This design was run with a modified .lib file in place of the original IHP SG13G2 PDK's. Gate delays, capacitances and power were changed (see the excerpt below), so these are not the results of the original IHP SG13G2. The PDK's .lef, .gds and wire RC files are unchanged.

$ cat src/rtl/axi_wr_pad_pkg.sv
// Shared AXI constants and chunk arithmetic for the write-burst padder.
package axi_wr_pad_pkg;

   localparam logic [1:0] BURST_FIXED = 2'b00;
   localparam logic [1:0] BURST_INCR  = 2'b01;
   localparam logic [1:0] BURST_WRAP  = 2'b10;

   localparam logic [1:0] RESP_OKAY   = 2'b00;
   localparam logic [1:0] RESP_SLVERR = 2'b10;

   // Round a beat count up to a whole number of chunks (chunk_beats is a power of two).
   function automatic logic [8:0] round_up_chunks(input logic [8:0] beats,
                                                  input logic [8:0] chunk_beats);
      round_up_chunks = (beats + chunk_beats - 9'd1) & ~(chunk_beats - 9'd1);
   endfunction

endpackage

$ cat src/rtl/axi_wr_pad_if.sv
// AXI4 write-channel bundle (AW, W, B) with master and slave views.
interface axi_wr_pad_if #(
   parameter int ADDRS        = 32,
   parameter int WIDTH        = 32,
   parameter int MASKS        = WIDTH / 8,
   parameter int AXI_ID_WIDTH = 4
);
   logic                    awvalid;
   logic                    awready;
   logic [ADDRS-1:0]        awaddr;
   logic [AXI_ID_WIDTH-1:0] awid;
   logic [7:0]              awlen;
   logic [1:0]              awburst;
   logic                    wvalid;
   logic                    wready;
   logic                    wlast;
   logic [MASKS-1:0]        wstrb;
   logic [WIDTH-1:0]        wdata;
   logic                    bvalid;
   logic                    bready;
   logic [1:0]              bresp;
   logic [AXI_ID_WIDTH-1:0] bid;

   modport master (
      output awvalid, awaddr, awid, awlen, awburst,
      output wvalid, wlast, wstrb, wdata,
      output bready,
      input  awready, wready, bvalid, bresp, bid
   );

   modport slave (
      input  awvalid, awaddr, awid, awlen, awburst,
      input  wvalid, wlast, wstrb, wdata,
      input  bready,
      output awready, wready, bvalid, bresp, bid
   );
endinterface

$ cat src/rtl/axi_pad_calc.sv
// Combinational chunk-alignment arithmetic for one incoming AW request.
module axi_pad_calc
   import axi_wr_pad_pkg::*;
#(
   parameter int ADDRS       = 32,
   parameter int MASKS       = 4,
   parameter int CHUNK_BEATS = 4
) (
   input  logic [ADDRS-1:0] addr,
   input  logic [7:0]       len,
   input  logic [1:0]       burst,
   output logic [8:0]       lead,
   output logic [8:0]       tail,
   output logic [8:0]       padded,
   output logic [ADDRS-1:0] m_addr,
   output logic [7:0]       m_len,
   output logic             reject
);
   localparam int OB = $clog2(MASKS);
   localparam int CB = OB + $clog2(CHUNK_BEATS);
   localparam logic [ADDRS-1:0] CHUNK_MASK = ADDRS'((64'd1 << CB) - 64'd1);

   logic [8:0] total_s;

   // Beats before the payload, rounded burst size, and the aligned request.
   always_comb begin
      lead    = 9'(addr[CB-1:OB]);
      total_s = lead + 9'(len) + 9'd1;
      padded  = round_up_chunks(total_s, 9'(CHUNK_BEATS));
      tail    = padded - total_s;
      m_addr  = addr & ~CHUNK_MASK;
      m_len   = 8'(padded - 9'd1);
      reject  = (burst != BURST_INCR) || (padded > 9'd256);
   end
endmodule

$ cat src/rtl/axi_wr_pad.sv
// Re-issues INCR write bursts as chunk-aligned bursts with zero-strobe padding.
module axi_wr_pad
   import axi_wr_pad_pkg::*;
#(
   parameter int ADDRS        = 32,
   parameter int WIDTH        = 32,
   parameter int MASKS        = WIDTH / 8,
   parameter int AXI_ID_WIDTH = 4,
   parameter int CHUNK_BEATS  = 4
) (
   input logic          clock,
   input logic          reset,
   axi_wr_pad_if.slave  s,
   axi_wr_pad_if.master m
);
   typedef enum logic [2:0] {
      ST_IDLE, ST_ADDR, ST_LEAD, ST_DATA, ST_TAIL, ST_RESP, ST_DROP, ST_ERR
   } state_t;

   state_t                  state_r, state_s;
   logic                    en_r;
   logic [ADDRS-1:0]        awaddr_r;
   logic [7:0]              awlen_r;
   logic [7:0]              len_r;
   logic [AXI_ID_WIDTH-1:0] id_r;
   logic [8:0]              lead_r, tail_r, padded_r;
   logic [8:0]              beat_r, pay_r;

   logic [8:0]              lead_s, tail_s, padded_s;
   logic [ADDRS-1:0]        maddr_s;
   logic [7:0]              mlen_s;
   logic                    reject_s;
   logic                    aw_fire_s, beat_fire_s, pay_fire_s;
   logic                    last_beat_s, last_pay_s;

   axi_pad_calc #(
      .ADDRS      (ADDRS),
      .MASKS      (MASKS),
      .CHUNK_BEATS(CHUNK_BEATS)
   ) u_calc (
      .addr  (s.awaddr),
      .len   (s.awlen),
      .burst (s.awburst),
      .lead  (lead_s),
      .tail  (tail_s),
      .padded(padded_s),
      .m_addr(maddr_s),
      .m_len (mlen_s),
      .reject(reject_s)
   );

   // State register; en_r holds s.awready low until the cycle after reset.
   always_ff @(posedge clock) begin
      if (reset) begin
         state_r <= ST_IDLE;
         en_r    <= 1'b0;
      end else begin
         state_r <= state_s;
         en_r    <= 1'b1;
      end
   end

   // Capture the legalised request on AW fire and count output/payload beats.
   always_ff @(posedge clock) begin
      if (reset) begin
         awaddr_r <= {ADDRS{1'b0}};
         awlen_r  <= 8'd0;
         len_r    <= 8'd0;
         id_r     <= {AXI_ID_WIDTH{1'b0}};
         lead_r   <= 9'd0;
         tail_r   <= 9'd0;
         padded_r <= 9'd0;
         beat_r   <= 9'd0;
         pay_r    <= 9'd0;
      end else if (aw_fire_s) begin
         awaddr_r <= maddr_s;
         awlen_r  <= mlen_s;
         len_r    <= s.awlen;
         id_r     <= s.awid;
         lead_r   <= lead_s;
         tail_r   <= tail_s;
         padded_r <= padded_s;
         beat_r   <= 9'd0;
         pay_r    <= 9'd0;
      end else begin
         if (beat_fire_s) beat_r <= beat_r + 9'd1;
         if (pay_fire_s)  pay_r  <= pay_r + 9'd1;
      end
   end

   // Next state and all channel outputs, including the zero-latency W/B relay.
   always_comb begin
      state_s     = state_r;
      aw_fire_s   = 1'b0;
      beat_fire_s = 1'b0;
      pay_fire_s  = 1'b0;
      last_beat_s = (beat_r == (padded_r - 9'd1));
      last_pay_s  = (pay_r == 9'(len_r));
      s.awready   = 1'b0;
      s.wready    = 1'b0;
      s.bvalid    = 1'b0;
      s.bresp     = RESP_OKAY;
      s.bid       = id_r;
      m.awvalid   = 1'b0;
      m.awaddr    = awaddr_r;
      m.awid      = id_r;
      m.awlen     = awlen_r;
      m.awburst   = BURST_INCR;
      m.wvalid    = 1'b0;
      m.wlast     = 1'b0;
      m.wstrb     = {MASKS{1'b0}};
      m.wdata     = {WIDTH{1'b0}};
      m.bready    = 1'b0;
      case (state_r)
         ST_IDLE: begin
            s.awready = en_r;
            if (s.awvalid && en_r) begin
               aw_fire_s = 1'b1;
               state_s   = reject_s ? ST_DROP : ST_ADDR;
            end else begin
               state_s = ST_IDLE;
            end
         end
         ST_ADDR: begin
            m.awvalid = 1'b1;
            if (m.awready) begin
               state_s = (lead_r == 9'd0) ? ST_DATA : ST_LEAD;
            end else begin
               state_s = ST_ADDR;
            end
         end
         ST_LEAD: begin
            m.wvalid = 1'b1;
            m.wlast  = last_beat_s;
            if (m.wready) begin
               beat_fire_s = 1'b1;
               state_s     = (beat_r == (lead_r - 9'd1)) ? ST_DATA : ST_LEAD;
            end else begin
               state_s = ST_LEAD;
            end
         end
         ST_DATA: begin
            m.wvalid = s.wvalid;
            s.wready = m.wready;
            m.wdata  = s.wdata;
            m.wstrb  = s.wstrb;
            m.wlast  = last_beat_s;
            if (s.wvalid && m.wready) begin
               beat_fire_s = 1'b1;
               pay_fire_s  = 1'b1;
               if (last_pay_s) begin
                  state_s = (tail_r == 9'd0) ? ST_RESP : ST_TAIL;
               end else begin
                  state_s = ST_DATA;
               end
            end else begin
               state_s = ST_DATA;
            end
         end
         ST_TAIL: begin
            m.wvalid = 1'b1;
            m.wlast  = last_beat_s;
            if (m.wready) begin
               beat_fire_s = 1'b1;
               state_s     = last_beat_s ? ST_RESP : ST_TAIL;
            end else begin
               state_s = ST_TAIL;
            end
         end
         ST_RESP: begin
            m.bready = s.bready;
            s.bvalid = m.bvalid;
            s.bresp  = m.bresp;
            if (m.bvalid && s.bready) begin
               state_s = ST_IDLE;
            end else begin
               state_s = ST_RESP;
            end
         end
         ST_DROP: begin
            s.wready = 1'b1;
            if (s.wvalid) begin
               pay_fire_s = 1'b1;
               state_s    = last_pay_s ? ST_ERR : ST_DROP;
            end else begin
               state_s = ST_DROP;
            end
         end
         ST_ERR: begin
            s.bvalid = 1'b1;
            s.bresp  = RESP_SLVERR;
            if (s.bready) begin
               state_s = ST_IDLE;
            end else begin
               state_s = ST_ERR;
            end
         end
         default: begin
            state_s = ST_IDLE;
         end
      endcase
   end
endmodule

$ cat src/flat_wrapper.sv
// flat-port wrapper written by rule: the top's interface ports become plain ports
module axi_wr_pad_flat import axi_wr_pad_pkg::*;
#(
   parameter int ADDRS        = 32,
   parameter int WIDTH        = 32,
   parameter int MASKS        = WIDTH / 8,
   parameter int AXI_ID_WIDTH = 4,
   parameter int CHUNK_BEATS  = 4
)
  (clock, reset, s_awvalid, s_awaddr, s_awid, s_awlen, s_awburst, s_wvalid, s_wlast, s_wstrb, s_wdata, s_bready, s_awready, s_wready, s_bvalid, s_bresp, s_bid, m_awvalid, m_awaddr, m_awid, m_awlen, m_awburst, m_wvalid, m_wlast, m_wstrb, m_wdata, m_bready, m_awready, m_wready, m_bvalid, m_bresp, m_bid);
  axi_wr_pad_if #(.ADDRS(ADDRS), .WIDTH(WIDTH), .MASKS(MASKS), .AXI_ID_WIDTH(AXI_ID_WIDTH)) s_i ();
  axi_wr_pad_if #(.ADDRS(ADDRS), .WIDTH(WIDTH), .MASKS(MASKS), .AXI_ID_WIDTH(AXI_ID_WIDTH)) m_i ();
  input logic clock;
  input logic reset;
  input wire logic [$bits(s_i.awvalid)-1:0] s_awvalid;
  input wire logic [$bits(s_i.awaddr)-1:0] s_awaddr;
  input wire logic [$bits(s_i.awid)-1:0] s_awid;
  input wire logic [$bits(s_i.awlen)-1:0] s_awlen;
  input wire logic [$bits(s_i.awburst)-1:0] s_awburst;
  input wire logic [$bits(s_i.wvalid)-1:0] s_wvalid;
  input wire logic [$bits(s_i.wlast)-1:0] s_wlast;
  input wire logic [$bits(s_i.wstrb)-1:0] s_wstrb;
  input wire logic [$bits(s_i.wdata)-1:0] s_wdata;
  input wire logic [$bits(s_i.bready)-1:0] s_bready;
  output wire logic [$bits(s_i.awready)-1:0] s_awready;
  output wire logic [$bits(s_i.wready)-1:0] s_wready;
  output wire logic [$bits(s_i.bvalid)-1:0] s_bvalid;
  output wire logic [$bits(s_i.bresp)-1:0] s_bresp;
  output wire logic [$bits(s_i.bid)-1:0] s_bid;
  output wire logic [$bits(m_i.awvalid)-1:0] m_awvalid;
  output wire logic [$bits(m_i.awaddr)-1:0] m_awaddr;
  output wire logic [$bits(m_i.awid)-1:0] m_awid;
  output wire logic [$bits(m_i.awlen)-1:0] m_awlen;
  output wire logic [$bits(m_i.awburst)-1:0] m_awburst;
  output wire logic [$bits(m_i.wvalid)-1:0] m_wvalid;
  output wire logic [$bits(m_i.wlast)-1:0] m_wlast;
  output wire logic [$bits(m_i.wstrb)-1:0] m_wstrb;
  output wire logic [$bits(m_i.wdata)-1:0] m_wdata;
  output wire logic [$bits(m_i.bready)-1:0] m_bready;
  input wire logic [$bits(m_i.awready)-1:0] m_awready;
  input wire logic [$bits(m_i.wready)-1:0] m_wready;
  input wire logic [$bits(m_i.bvalid)-1:0] m_bvalid;
  input wire logic [$bits(m_i.bresp)-1:0] m_bresp;
  input wire logic [$bits(m_i.bid)-1:0] m_bid;
  assign s_i.awvalid = s_awvalid;
  assign s_i.awaddr = s_awaddr;
  assign s_i.awid = s_awid;
  assign s_i.awlen = s_awlen;
  assign s_i.awburst = s_awburst;
  assign s_i.wvalid = s_wvalid;
  assign s_i.wlast = s_wlast;
  assign s_i.wstrb = s_wstrb;
  assign s_i.wdata = s_wdata;
  assign s_i.bready = s_bready;
  assign s_awready = s_i.awready;
  assign s_wready = s_i.wready;
  assign s_bvalid = s_i.bvalid;
  assign s_bresp = s_i.bresp;
  assign s_bid = s_i.bid;
  assign m_awvalid = m_i.awvalid;
  assign m_awaddr = m_i.awaddr;
  assign m_awid = m_i.awid;
  assign m_awlen = m_i.awlen;
  assign m_awburst = m_i.awburst;
  assign m_wvalid = m_i.wvalid;
  assign m_wlast = m_i.wlast;
  assign m_wstrb = m_i.wstrb;
  assign m_wdata = m_i.wdata;
  assign m_bready = m_i.bready;
  assign m_i.awready = m_awready;
  assign m_i.wready = m_wready;
  assign m_i.bvalid = m_bvalid;
  assign m_i.bresp = m_bresp;
  assign m_i.bid = m_bid;
  axi_wr_pad #(.ADDRS(ADDRS), .WIDTH(WIDTH), .MASKS(MASKS), .AXI_ID_WIDTH(AXI_ID_WIDTH), .CHUNK_BEATS(CHUNK_BEATS)) u_core (.clock(clock), .reset(reset), .s(s_i), .m(m_i));
endmodule
$ cat config.mk
export PLATFORM = ihp-sg13g2
export DESIGN_NAME = axi_wr_pad_flat
export DESIGN_NICKNAME = d
export VERILOG_FILES = /design/src/rtl/axi_wr_pad_pkg.sv /design/src/rtl/axi_wr_pad_if.sv /design/src/rtl/axi_pad_calc.sv /design/src/rtl/axi_wr_pad.sv /design/src/flat_wrapper.sv
export SDC_FILE = /design/constraint.sdc
export NUM_CORES = 1
export LEC_CHECK = 0
export ABC_AREA = 1
export BUFFER_PORTS_ARGS = -buffer_cell sg13g2_buf_4
export CORE_ASPECT_RATIO = 0.7
export CORE_MARGIN = 17
export CORE_UTILIZATION = 51
export CTS_CLUSTER_DIAMETER = 120
export DETAILED_ROUTE_END_ITERATION = 8
export LIB_FILES = /design/modified/sg13g2_stdcell_typ_1p20V_25C.lib
export PLACE_DENSITY = 0.86
export REMOVE_ABC_BUFFERS = 1
export SETUP_SLACK_MARGIN = 0.2
export SLEW_MARGIN = 20
export SYNTH_ARGS = -nofsm -noshare
export SYNTH_HDL_FRONTEND = slang
export SYNTH_SLANG_ARGS = --single-unit
$ cat constraint.sdc
create_clock -name clock -period 2.4 [get_ports clock]
set_clock_uncertainty 0.2 [all_clocks]
set_input_delay 0.12 -clock clock [delete_from_list [all_inputs] [get_ports clock]]
set_output_delay 0.12 -clock clock [all_outputs]
set_load 0.02 [all_outputs]
$ cat ihp-sg13g2_excerpts/config.mk
# Excerpt of ihp-sg13g2/config.mk
# A value set with ?= is a default, which the design's own settings replace.
export DONT_USE_CELLS += \
sg13g2_lgcp_1 \
sg13g2_sighold \
sg13g2_slgcp_1 \
sg13g2_dfrbp_2
export CORE_MARGIN ?= 17.5
export PLACE_DENSITY ?= 0.65
export MIN_ROUTING_LAYER    ?= Metal2
export MAX_ROUTING_LAYER    ?= Metal5
$ cat ihp-sg13g2_excerpts/tech.lef
# Excerpt of ihp-sg13g2/lef/sg13g2_tech.lef
LAYER Metal1
  TYPE ROUTING ;
  DIRECTION HORIZONTAL ;
  PITCH 0.42 ;
  WIDTH 0.16 ;
END Metal1
LAYER Metal2
  TYPE ROUTING ;
  DIRECTION VERTICAL ;
  PITCH 0.48 ;
  WIDTH 0.20 ;
END Metal2
LAYER Metal3
  TYPE ROUTING ;
  DIRECTION HORIZONTAL ;
  PITCH 0.42 ;
  WIDTH 0.20 ;
END Metal3
LAYER Metal4
  TYPE ROUTING ;
  DIRECTION VERTICAL ;
  PITCH 0.48 ;
  WIDTH 0.20 ;
END Metal4
LAYER Metal5
  TYPE ROUTING ;
  DIRECTION HORIZONTAL ;
  PITCH 0.42 ;
  WIDTH 0.20 ;
END Metal5
# Excerpt of ihp-sg13g2/lef/sg13g2_stdcell.lef
SITE CoreSite
  CLASS CORE ;
  SIZE 0.48 BY 3.78 ;
END CoreSite
$ cat ihp-sg13g2_excerpts/setRC.tcl
# Excerpt of ihp-sg13g2/setRC.tcl
# kohm/um and pF/um, for estimates until the routed wires are extracted.
set_layer_rc -layer Metal2 -resistance 2.53519E-03 -capacitance 1.69121E-04
set_layer_rc -layer Metal3 -resistance 1.54329E-03 -capacitance 1.82832E-04
set_layer_rc -layer Metal4 -resistance 6.31424E-04 -capacitance 1.66454E-04
set_layer_rc -layer Metal5 -resistance 6.84051E-04 -capacitance 8.57431E-05
set_wire_rc -signal -resistance 2.07259E-03 -capacitance 1.73072E-04
set_wire_rc -clock -resistance 2.48603E-03 -capacitance 1.44812E-04
$ cat ihp-sg13g2_excerpts/modified/cells.lib
/* modified .lib: these are not the original PDK's values */
/* Excerpt of the modified library that the flow read. It holds, for a selection of cell families,
   the type with the most total area after synthesis. It also covers part of the worst setup path
   after layout. Delay tables are given for some arcs of that path, cut to the rows and columns near
   its slews and loads. Of an arc's conditions, only those that set its delay on the path are kept.
   The other tables are samples, cut to their first index points. Other cells, attributes and tables
   are omitted. */
/* /design/modified/sg13g2_stdcell_typ_1p20V_25C.lib (modified) */
library (sg13g2_stdcell_typ_1p20V_25C) {
  delay_model : table_lookup;
  capacitive_load_unit (1,pf);
  leakage_power_unit : "1pW";
  time_unit : "1ns";
  voltage_unit : "1V";
  nom_voltage : 1.2;
  power_lut_template (POWER_7x7ds1) {
    variable_1 : input_transition_time;
    variable_2 : total_output_net_capacitance;
  }
  lu_table_template (TIMING_DELAY_7x7ds1) {
    variable_1 : input_net_transition;
    variable_2 : total_output_net_capacitance;
  }
  power_lut_template (passive_POWER_7x1ds1) {
    variable_1 : input_transition_time;
  }
  cell (sg13g2_a21oi_1) {
    area : 9.072;
    cell_leakage_power : 163.702;
    pin (Y) {
      direction : "output";
      function : "!((A1*A2)+B1)";
      max_capacitance : 0.3;
      timing () {
        related_pin : "B1";
        timing_sense : negative_unate;
        timing_type : combinational;
        when : "(A1 * !A2)";
        cell_rise (TIMING_DELAY_7x7ds1) {
          index_1 ("0.174, 0.3294, 0.6408");
          index_2 ("0.001, 0.0234");
          values ( \
            "0.0942272, 0.263994", \
            "0.118172, 0.328205", \
            "0.151048, 0.425803" \
          );
        }
      }
    }
    pin (A1) {
      direction : "input";
      capacitance : 0.00403865;
    }
    pin (A2) {
      direction : "input";
      capacitance : 0.00408632;
    }
    pin (B1) {
      direction : "input";
      capacitance : 0.00385691;
    }
  }
  cell (sg13g2_buf_1) {
    area : 7.2576;
    cell_leakage_power : 88.2536;
    pin (X) {
      direction : "output";
      function : "A";
      max_capacitance : 0.3;
    }
    pin (A) {
      direction : "input";
      capacitance : 0.00251236;
    }
  }
  cell (sg13g2_buf_4) {
    area : 14.5152;
    pin (X) {
      direction : "output";
      function : "A";
      max_capacitance : 1.2;
      timing () {
        related_pin : "A";
        timing_sense : positive_unate;
        timing_type : combinational;
        cell_rise (TIMING_DELAY_7x7ds1) {
          index_1 ("0.0966, 0.174, 0.3294");
          index_2 ("0.001, 0.0936");
          values ( \
            "0.141828, 0.238586", \
            "0.179007, 0.278881", \
            "0.23438, 0.341015" \
          );
        }
      }
    }
    pin (A) {
      direction : "input";
      capacitance : 0.00410939;
    }
  }
  cell (sg13g2_dfrbpq_1) {
    area : 48.9888;
    cell_leakage_power : 536.042;
    pin (Q) {
      direction : "output";
      function : "IQ";
      max_capacitance : 0.3;
    }
    pin (CLK) {
      direction : "input";
      capacitance : 0.0026035;
      internal_power () {
        rise_power (passive_POWER_7x1ds1) {
          index_1 ("0.0186, 0.0966, 0.174");
          values ( \
            "0.0107154, 0.0103407, 0.0103663" \
          );
        }
      }
    }
    pin (D) {
      direction : "input";
      capacitance : 0.00133444;
    }
    pin (RESET_B) {
      direction : "input";
      capacitance : 0.00478146;
    }
    ff (IQ,IQN) {
      clear : "RESET_B'";
      clocked_on : "CLK";
      next_state : "D";
    }
  }
  cell (sg13g2_dfrbpq_2) {
    area : 50.8032;
    pin (Q) {
      direction : "output";
      function : "IQ";
      max_capacitance : 0.6;
      timing () {
        related_pin : "CLK";
        timing_sense : non_unate;
        timing_type : rising_edge;
        cell_fall (TIMING_DELAY_7x7ds1) {
          index_1 ("0.0186, 0.0966");
          index_2 ("0.001, 0.0468");
          values ( \
            "0.268542, 0.368962", \
            "0.329041, 0.429345" \
          );
        }
      }
    }
    pin (CLK) {
      direction : "input";
      capacitance : 0.00261232;
    }
    pin (D) {
      direction : "input";
      capacitance : 0.00133788;
    }
    pin (RESET_B) {
      direction : "input";
      capacitance : 0.00482288;
    }
    ff (IQ,IQN) {
      clear : "RESET_B'";
      clocked_on : "CLK";
      next_state : "D";
    }
  }
  cell (sg13g2_inv_1) {
    area : 5.4432;
    cell_leakage_power : 67.4134;
    pin (Y) {
      direction : "output";
      function : "!(A)";
      max_capacitance : 0.3;
      timing () {
        related_pin : "A";
        timing_sense : negative_unate;
        timing_type : combinational;
        cell_rise (TIMING_DELAY_7x7ds1) {
          index_1 ("0.0186, 0.0966, 0.174");
          index_2 ("0.001, 0.0234, 0.039");
          values ( \
            "0.0201534, 0.083199, 0.125574", \
            "0.0390367, 0.124831, 0.168895", \
            "0.0484701, 0.157809, 0.207012" \
          );
        }
      }
    }
    pin (A) {
      direction : "input";
      capacitance : 0.00309685;
    }
  }
  cell (sg13g2_nand2_1) {
    area : 7.2576;
    cell_leakage_power : 66.6214;
    pin (Y) {
      direction : "output";
      function : "!(A*B)";
      max_capacitance : 0.3;
    }
    pin (A) {
      direction : "input";
      capacitance : 0.0034054;
    }
    pin (B) {
      direction : "input";
      capacitance : 0.00351418;
    }
  }
  cell (sg13g2_nand2_2) {
    area : 10.8864;
    pin (Y) {
      direction : "output";
      function : "!(A*B)";
      max_capacitance : 0.6;
      timing () {
        related_pin : "A";
        timing_sense : negative_unate;
        timing_type : combinational;
        cell_fall (TIMING_DELAY_7x7ds1) {
          index_1 ("0.0966, 0.174, 0.3294");
          index_2 ("0.001, 0.0468, 0.078");
          values ( \
            "0.0588837, 0.205561, 0.287001", \
            "0.0731559, 0.24907, 0.335506", \
            "0.092366, 0.317525, 0.418569" \
          );
        }
      }
    }
    pin (A) {
      direction : "input";
      capacitance : 0.00659811;
    }
    pin (B) {
      direction : "input";
      capacitance : 0.00674149;
    }
  }
  cell (sg13g2_nand4_1) {
    area : 10.8864;
    pin (Y) {
      direction : "output";
      function : "!(A*B*C*D)";
      max_capacitance : 0.3;
      timing () {
        related_pin : "D";
        timing_sense : negative_unate;
        timing_type : combinational;
        cell_fall (TIMING_DELAY_7x7ds1) {
          index_1 ("0.0186, 0.0966");
          index_2 ("0.001, 0.0234");
          values ( \
            "0.100377, 0.315677", \
            "0.131641, 0.350882" \
          );
        }
      }
    }
    pin (A) {
      direction : "input";
      capacitance : 0.00338782;
    }
    pin (B) {
      direction : "input";
      capacitance : 0.0035522;
    }
    pin (C) {
      direction : "input";
      capacitance : 0.0035743;
    }
    pin (D) {
      direction : "input";
      capacitance : 0.00353922;
    }
  }
  cell (sg13g2_nor2_1) {
    area : 7.2576;
    cell_leakage_power : 79.6066;
    pin (Y) {
      direction : "output";
      function : "!(A+B)";
      max_capacitance : 0.3;
      internal_power () {
        related_pin : "B";
        rise_power (POWER_7x7ds1) {
          index_1 ("0.0186, 0.0966");
          index_2 ("0.001, 0.0234, 0.039");
          values ( \
            "0.00311319, 0.00369548, 0.00369898", \
            "0.00299693, 0.00334247, 0.00339197" \
          );
        }
      }
    }
    pin (A) {
      direction : "input";
      capacitance : 0.00325353;
    }
    pin (B) {
      direction : "input";
      capacitance : 0.00312339;
    }
  }
  cell (sg13g2_nor3_2) {
    area : 16.3296;
    pin (Y) {
      direction : "output";
      function : "!(A+B+C)";
      max_capacitance : 0.6;
      timing () {
        related_pin : "A";
        timing_sense : negative_unate;
        timing_type : combinational;
        cell_rise (TIMING_DELAY_7x7ds1) {
          index_1 ("0.0186, 0.0966");
          index_2 ("0.001, 0.0468");
          values ( \
            "0.0663294, 0.260787", \
            "0.0901459, 0.286777" \
          );
        }
      }
    }
    pin (A) {
      direction : "input";
      capacitance : 0.00616287;
    }
    pin (B) {
      direction : "input";
      capacitance : 0.00615443;
    }
    pin (C) {
      direction : "input";
      capacitance : 0.00596188;
    }
  }
  cell (sg13g2_o21ai_1) {
    area : 9.072;
    cell_leakage_power : 89.9144;
    pin (Y) {
      direction : "output";
      function : "!((A1+A2)*B1)";
      max_capacitance : 0.3;
      timing () {
        related_pin : "A1";
        timing_sense : negative_unate;
        timing_type : combinational;
        cell_rise (TIMING_DELAY_7x7ds1) {
          index_1 ("0.0186, 0.0966, 0.174");
          index_2 ("0.001, 0.0234");
          values ( \
            "0.0641678, 0.214682", \
            "0.0915344, 0.245791", \
            "0.109329, 0.272414" \
          );
        }
      }
      internal_power () {
        related_pin : "B1";
        rise_power (POWER_7x7ds1) {
          index_1 ("0.0186, 0.0966, 0.174");
          index_2 ("0.001, 0.0234, 0.039");
          values ( \
            "0.00153626, 0.00200214, 0.00199522", \
            "0.00139714, 0.00178803, 0.00182338", \
            "0.00153165, 0.00165681, 0.0017805" \
          );
        }
      }
    }
    pin (A1) {
      direction : "input";
      capacitance : 0.00330412;
    }
    pin (A2) {
      direction : "input";
      capacitance : 0.00327379;
    }
    pin (B1) {
      direction : "input";
      capacitance : 0.00314544;
    }
  }
  cell (sg13g2_tiehi) {
    area : 7.2576;
    cell_leakage_power : 59.2274;
    pin (L_HI) {
      direction : "output";
      function : "1";
    }
  }
  cell (sg13g2_xnor2_1) {
    area : 14.5152;
    cell_leakage_power : 175.29;
    pin (Y) {
      direction : "output";
      function : "!(A^B)";
      max_capacitance : 0.3;
      timing () {
        related_pin : "B";
        timing_sense : non_unate;
        timing_type : combinational;
        cell_fall (TIMING_DELAY_7x7ds1) {
          index_1 ("0.174, 0.3294");
          index_2 ("0.001, 0.0234");
          values ( \
            "0.10332, 0.253806", \
            "0.12859, 0.317476" \
          );
        }
      }
    }
    pin (A) {
      direction : "input";
      capacitance : 0.0053407;
    }
    pin (B) {
      direction : "input";
      capacitance : 0.00483389;
    }
  }
}
Results with the modified .lib:
# Yosys cells after proc, flatten, opt, wreduce, memory -nomap -nowiden
# Index checks and enable logic that the tools add are counted.
# op_classes
add_sub_neg	10
n_lt_le_gt_ge	1
n_eq_ne	11
mux	34
reduce_logical	10
# ops
cell	n
2-to-1 mux 32 bit	1
2-to-1 mux 3 bit	10
adder 9 x 1 -> 9 bit, second input constant	3
case mux 3 bit (8 select lines)	1
== test 9 bit	2
logical NOT 9 bit	2
subtractor 9 x 1 -> 9 bit, second input constant	2
2-to-1 mux 1 bit	15
== test 3 bit, second input constant	4
case mux 1 bit (2 select lines)	5
adder 2 x 8 -> 9 bit	1
adder 9 x 3 -> 9 bit, second input constant	1
== test 9 x 8 -> 1 bit	1
> comparator 9 bit, second input constant	1
subtractor 9 bit	1
subtractor 8 x 1 -> 8 bit, second input constant	1
== test 3 x 2 -> 1 bit, second input constant	2
2-to-1 mux 4 bit	1
case mux 2 bit (2 select lines)	1
OR reduction 2 bit	2
== test 3 x 1 -> 1 bit, second input constant	1
logical AND 1 bit	3
logical NOT 3 bit	1
OR reduction 3 bit	1
3 further kinds	3
# totals
ff_bits	88
input_bits	97
elab_cells	77

# Longest topological paths before layout
# depth
ltp_word	9
mapped_depth	16

# By module
# A second synthesis with hierarchy kept.
# unflattened
cells_unflattened	828
hier_area_um2	10928.1
# by_module_without_submodules
module	n_inst	cells_per_inst	area_per_inst_um2	seq_area_each_um2
axi_wr_pad	1	686	9723.3	4947.9
axi_pad_calc	1	142	1204.8	0.0

# Least setup slack after synthesis
# Ideal clock, no wire load.
# synth_timing
kind	flip-flop to flip-flop
from	register u_core.state_r[0]
to	register u_core.pay_r[8]
setup_ps	193
arrival_ps	1569
path_slack_ps	438
path_stages_with_launch	16
n_path_buf	2
path_cell_list	dfrbpq_1 -> buf_8 -> nand3_1 -> buf_4 -> nor2_2 -> nor2_2 -> nor3_2 -> nand2_2 -> nor2_2 -> nand2_2 -> nor2_2 -> nand2_2 -> nor2_2 -> nand2_2 -> xnor2_1 -> nor2_2
# synth_via
elab_chain_len	3
word_cells_on_any_way	6
# synth_rtl
element	line_no	source
from (decl)	axi_wr_pad.sv:20	state_t state_r, state_s;
from (signal assigned)	axi_wr_pad.sv:58	state_r <= state_s;
logical NOT 3 bit	axi_wr_pad.sv:114	case (state_r)
2-to-1 mux 1 bit	axi_wr_pad.sv:114	
OR reduction 2 bit (no line)	-	
to (signal assigned)	axi_wr_pad.sv:87	if (pay_fire_s) pay_r <= pay_r + 9'd1;
to (decl)	axi_wr_pad.sv:27	logic [8:0] beat_r, pay_r;
# Several ways; a longest one is shown, not always the timed one.
# A chain may end at the register's enable or synchronous reset.

# Final worst setup path
# layout_timing
from	register u_core.padded_r[4]
to	output port m_wlast
# layout_via
elab_chain_len	3
# layout_rtl
element	line_no	source
from (decl)	axi_wr_pad.sv:26	logic [8:0] lead_r, tail_r, padded_r;
from (signal assigned)	axi_wr_pad.sv:82	padded_r <= padded_s;
subtractor 9 x 1 -> 9 bit	axi_wr_pad.sv:97	last_beat_s = (beat_r == (padded_r - 9'd1));
== test 9 bit	axi_wr_pad.sv:97	
2-to-1 mux 1 bit	axi_wr_pad.sv:114	
to (decl)	flat_wrapper.sv:36	output wire logic [$bits(m_i.wlast)-1:0] m_wlast;
# Every way passes these cells.

# Use of the excerpt's cells after synthesis
# synth_cells_by_type
lib_cell	n	total_area_um2
dfrbpq_1	80	3919.1
nor2_1	87	631.4
o21ai_1	67	607.8
inv_1	103	560.6
nand2_1	72	522.5
buf_1	24	174.2
xnor2_1	9	130.6
a21oi_1	11	99.8
nor3_2	5	81.6
nand2_2	5	54.4
nand4_1	4	43.5
buf_4	1	14.5
tiehi	1	7.3
types not in the excerpt (12)	139	1340.8
total	608	8188.3

# Worst setup path after layout, arc by arc
# Extracted parasitics: loads include the wires, and delays are computed at the effective capacitance, not at the whole load.
# layout_launch
kind	flip-flop to output port
launch_clock_arrival_ns	0.4004
# layout_arcs
lib_cell	arc	edges	wire_delay_in_ns	input_slew_ns	fanout	load_pF	arc_delay_ns	t_out_ns
dfrbpq_2	CLK->Q	rise->fall	0.0000	0.0373	2	0.0185	0.3212	0.7216
nor3_2	A->Y	fall->rise	0.0002	0.0660	2	0.0167	0.1477	0.8695
nand2_2	A->Y	rise->fall	0.0001	0.1319	3	0.0250	0.1490	1.0186
xnor2_1	B->Y	fall->rise	0.0004	0.1226	1	0.0156	0.2190	1.2380
xnor2_1	B->Y	rise->fall	0.0005	0.2014	2	0.0180	0.2265	1.4650
nor2b_1	A->Y	fall->rise	0.0004	0.1814	1	0.0073	0.1126	1.5780
nand4_1	D->Y	rise->fall	0.0001	0.0953	1	0.0122	0.2406	1.8187
a21oi_1	B1->Y	fall->rise	0.0003	0.2093	1	0.0068	0.1459	1.9649
buf_4	A->X	rise->rise	0.0001	0.1158	1	0.0227	0.1738	2.1387
# layout_path_end
arrival_ns	2.1391
required_ns	2.0800
path_slack_ns	-0.0591

Results with the modified .lib:
==> flow_metrics.py <==
metrics = {
    "setup_path": {
        "cpPeakStageDelay_ns": 0.32,
        "start_kind": "flop",
        "cp-end-kind": "primary output",
        "cp_cell_sequence": "nor3_2 > nand2_2 > xnor2_1 > xnor2_1 > nor2b_1 > nand4_1 > a21oi_1 > buf_4",
        "worstSetupStartpoint": "u_core.padded_r[4]",
        "crit_fanout": 3,
        "cp_data_arrival_time_ns": 2.14,
        "rrSetupSlack_ns": 0.09,
        "critPathBufInv": 1,
        "reg2reg_from": "u_core.state_r[2]",
        "crit_type": "flop to primary output",
        "crit_family": "simple AND/OR/NAND/NOR gates",
        "crit_path_top_delay_cell": "dfrbpq_2",
        "required_ns": 2.08,
        "cp_common_cell": "xnor2_1",
    },
    "global_route": {
        "overflow": 0,
        "grt_pass1_vias": 5159,
        "grt_pass1_wl_mm": 37.2,
        "antenna_found_initial": 0,
        "grt_use_total_pct": 12.7,
        "grt_max_degree": 17,
    },
    "timing": {
        "fmax_ghz": 0.407,
        "rsz0062_at_grt": "true",
        "slew_violations": 0,
        "hold_slack_ns": 0.0864,
        "hold_viol": 0,
        "timing.setup.tns_ns": -0.0591,
        "drv_fanout": 1,
        "tightestPinTransition_ns": 0.280,
        "worst_slack_ns": -0.0591,
        "slew-limit-headroom_pct": 88.8,
        "setup_viol_count_final": 1,
        "period_minus_slack_ns": 2.46,
        "fin_crit_sh_pct": 102,
    },
    "final_layout": {
        "layout.area.seq_um2": 3930,
        "stdcell_count": 979,
        "final_common_cell": "buf_4",
        "final_cell_mix": "buf_4 (179), inv_1 (101), tiehi (81)",
        "nFillCells": 433,
        "area_delta_synth_final_pct": 63.6,
        "num_antenna_cells": 0,
        "fin_area_um2": 13400,
        "fin_nets": 1078,
        "multi_input_area_um2": 3530,
        "drive_gt1_share_pct": 27.4,
    },
    "route": {
        "dr_wl_metal4_mm": 3.67,
        "wirelength_mm": 29.2,
        "drt-metal2-wl_mm": 13.6,
        "dr_total_vias": 5823,
        "drc": 0,
        "first_pass_iters": 5,
        "antenna_left": 0,
        "wire_per_inst_um": 29.8,
        "viasPerCell": 5.95,
        "wl_metal3_mm": 11.9,
        "drtIter0Drc": 815,
    },
    "floorplan": {
        "n_tap_cell": 0,
        "rows": 27,
        "die_area_um2": 26000,
        "die_h_um": 140,
        "floorplan.core_area_um2": 15400,
        "die_w_um": 185,
        "start_util_pct": 53.2,
        "io-pin-count": 192,
    },
    "hold_path": {
        "hold_class": "input port to flop",
        "min_from": "s_awburst[0]",
    },
    "placement": {
        "postPlaceCellArea_um2": 11400,
        "gp_congestion": 0.543,
        "hpwlAfterDp_mm": 17.5,
        "port_buffers": 178,
        "place_inst": 871,
    },
    "yosys": {
        "synth_seq_area_share_pct": 47.9,
        "yosysWarnings": 1,
        "netlist_area_um2": 8190,
        "synth.distinct_cells": 25,
        "avgSynthCellArea_um2": 13.5,
        "synth_seq_cells": 80,
        "synthCells": 608,
    },
    "cts": {
        "path_clk_slew_ns": 0.04,
        "cts-root-buf": "buf_8",
        "cts_sinks": 80,
        "clock_latency_ns": 0.41,
        "numCtsBuffers": 17,
        "cts_tree": "done",
        "htree_num_levels": 4,
        "cts_buffer_depth": 2,
    },
    "power": {
        "ir_drop_mv": 6.55,
        "p_int_uw": 3120,
        "p_seq_share_pct": 47.4,
        "p_switching_uw": 850,
        "p_clk_share_pct": 36.1,
        "power_density_nw_per_um2": 296,
        "pwr-share-comb_pct": 16.5,
        "p_leak_uw": 0.255,
        "swShare_pct": 21.4,
    },
    "flow_run": {
        "drv_cap": 0,
    },
    "run_status": {
        "violations": "max-fanout violations, negative setup slack",
        "outcome": "finished, violations left",
    },
}
-- final timing paths --
kind         cells past startpoint             endpoint
max                              8              m_wlast
min reg2reg                      2  u_core.m.awaddr[11]
min                              6    u_core.state_r[1]
max reg2reg                     17     u_core.beat_r[7]
-- worst reg2reg max path, delay by kind of cell, from the launching register on --
family        cells  stage delay, ns
buf+inv           6            0.50
flops             1            0.34
simple gates     11            1.04
-- what timing repair did --
item	in CTS	in global routing
gates resized for setup	8	38
pin swaps	5	17
hold buffers	50	0
setup buffers	11	30
endpoints found under the setup margin	17	76
hold endpoints to repair	62	0
-- power groups by stage --
stage	clock network (uW)	logic, uW	registers, uW
final	1430	654	1880
after global routing	1490	694	1890
after CTS	1410	575	1880
after detailed placement	0	501	1900
after global placement	0	484	1900
after floorplan	0	256	1920
-- metrics by stage --
step	power (uW)	utilization (%)	worst slack [ns]
6_report	3970	87.1	-0.0591
2_1_floorplan	2170	-	-0.579
3_5_place_dp	2400	73.9	0.141
5_1_grt	4070	87.1	-0.192
3_3_place_gp	2380	73.8	0.308
4_1_cts	3870	84.7	0.140
-- cell usage after synthesis (all sizes together) --
cell    number  share of area, %
nand2       77               7.0
nand3        7              0.78
o21ai       67               7.4
buf         32               3.3
xnor2        9               1.6
a22oi        2              0.26
a21oi       11               1.2
nand4        4              0.53
nor4         9               1.2
tiehi        1             0.089
tielo        1             0.089
inv        105               7.0
nor2b       61               6.8
nor2       100               9.4
xor2         4              0.71
dfrbpq      80                48
nor3        37               4.5
nand2b       1              0.18
-- routing by layer --
layer	up-vias	global-route usage (%)	share of wire [%]
Metal1	2584	-	-
Metal2	2724	32.9	47
Metal3	509	18.4	41
Metal4	6	1.12	13
Metal5	-	0	0.14
-- cells by family after synthesis --
kind of cell / share of synthesized area, %
other: 0.177
AOI/OAI and AO/OA: 8.91
and+or+nand+nor: 30.5
buffers and inverters: 10.3
xor gates and xnor gates: 2.30
DFF: 47.9
-- sequential cells by signal (all words and copies together), names as in the netlist, 3 cells and up --
register         count
u_core.m.awid        4
u_core.beat_r        9
u_core.m.awaddr     28
u_core.m.awlen       7
u_core.state_r       3
u_core.len_r         8
u_core.pay_r         9
u_core.padded_r      7
-- area by class of cell --
cell class	count	share of cell area (%)
Timing Repair Buffer	302	29.8
Inverter	105	4.35
Clock buffer	17	5.59
Sequential cell	80	29.3
Tie cell	86	4.66
Multi-Input combinational cell	389	26.3
Note: power is estimated with default switching activity, not from simulation.
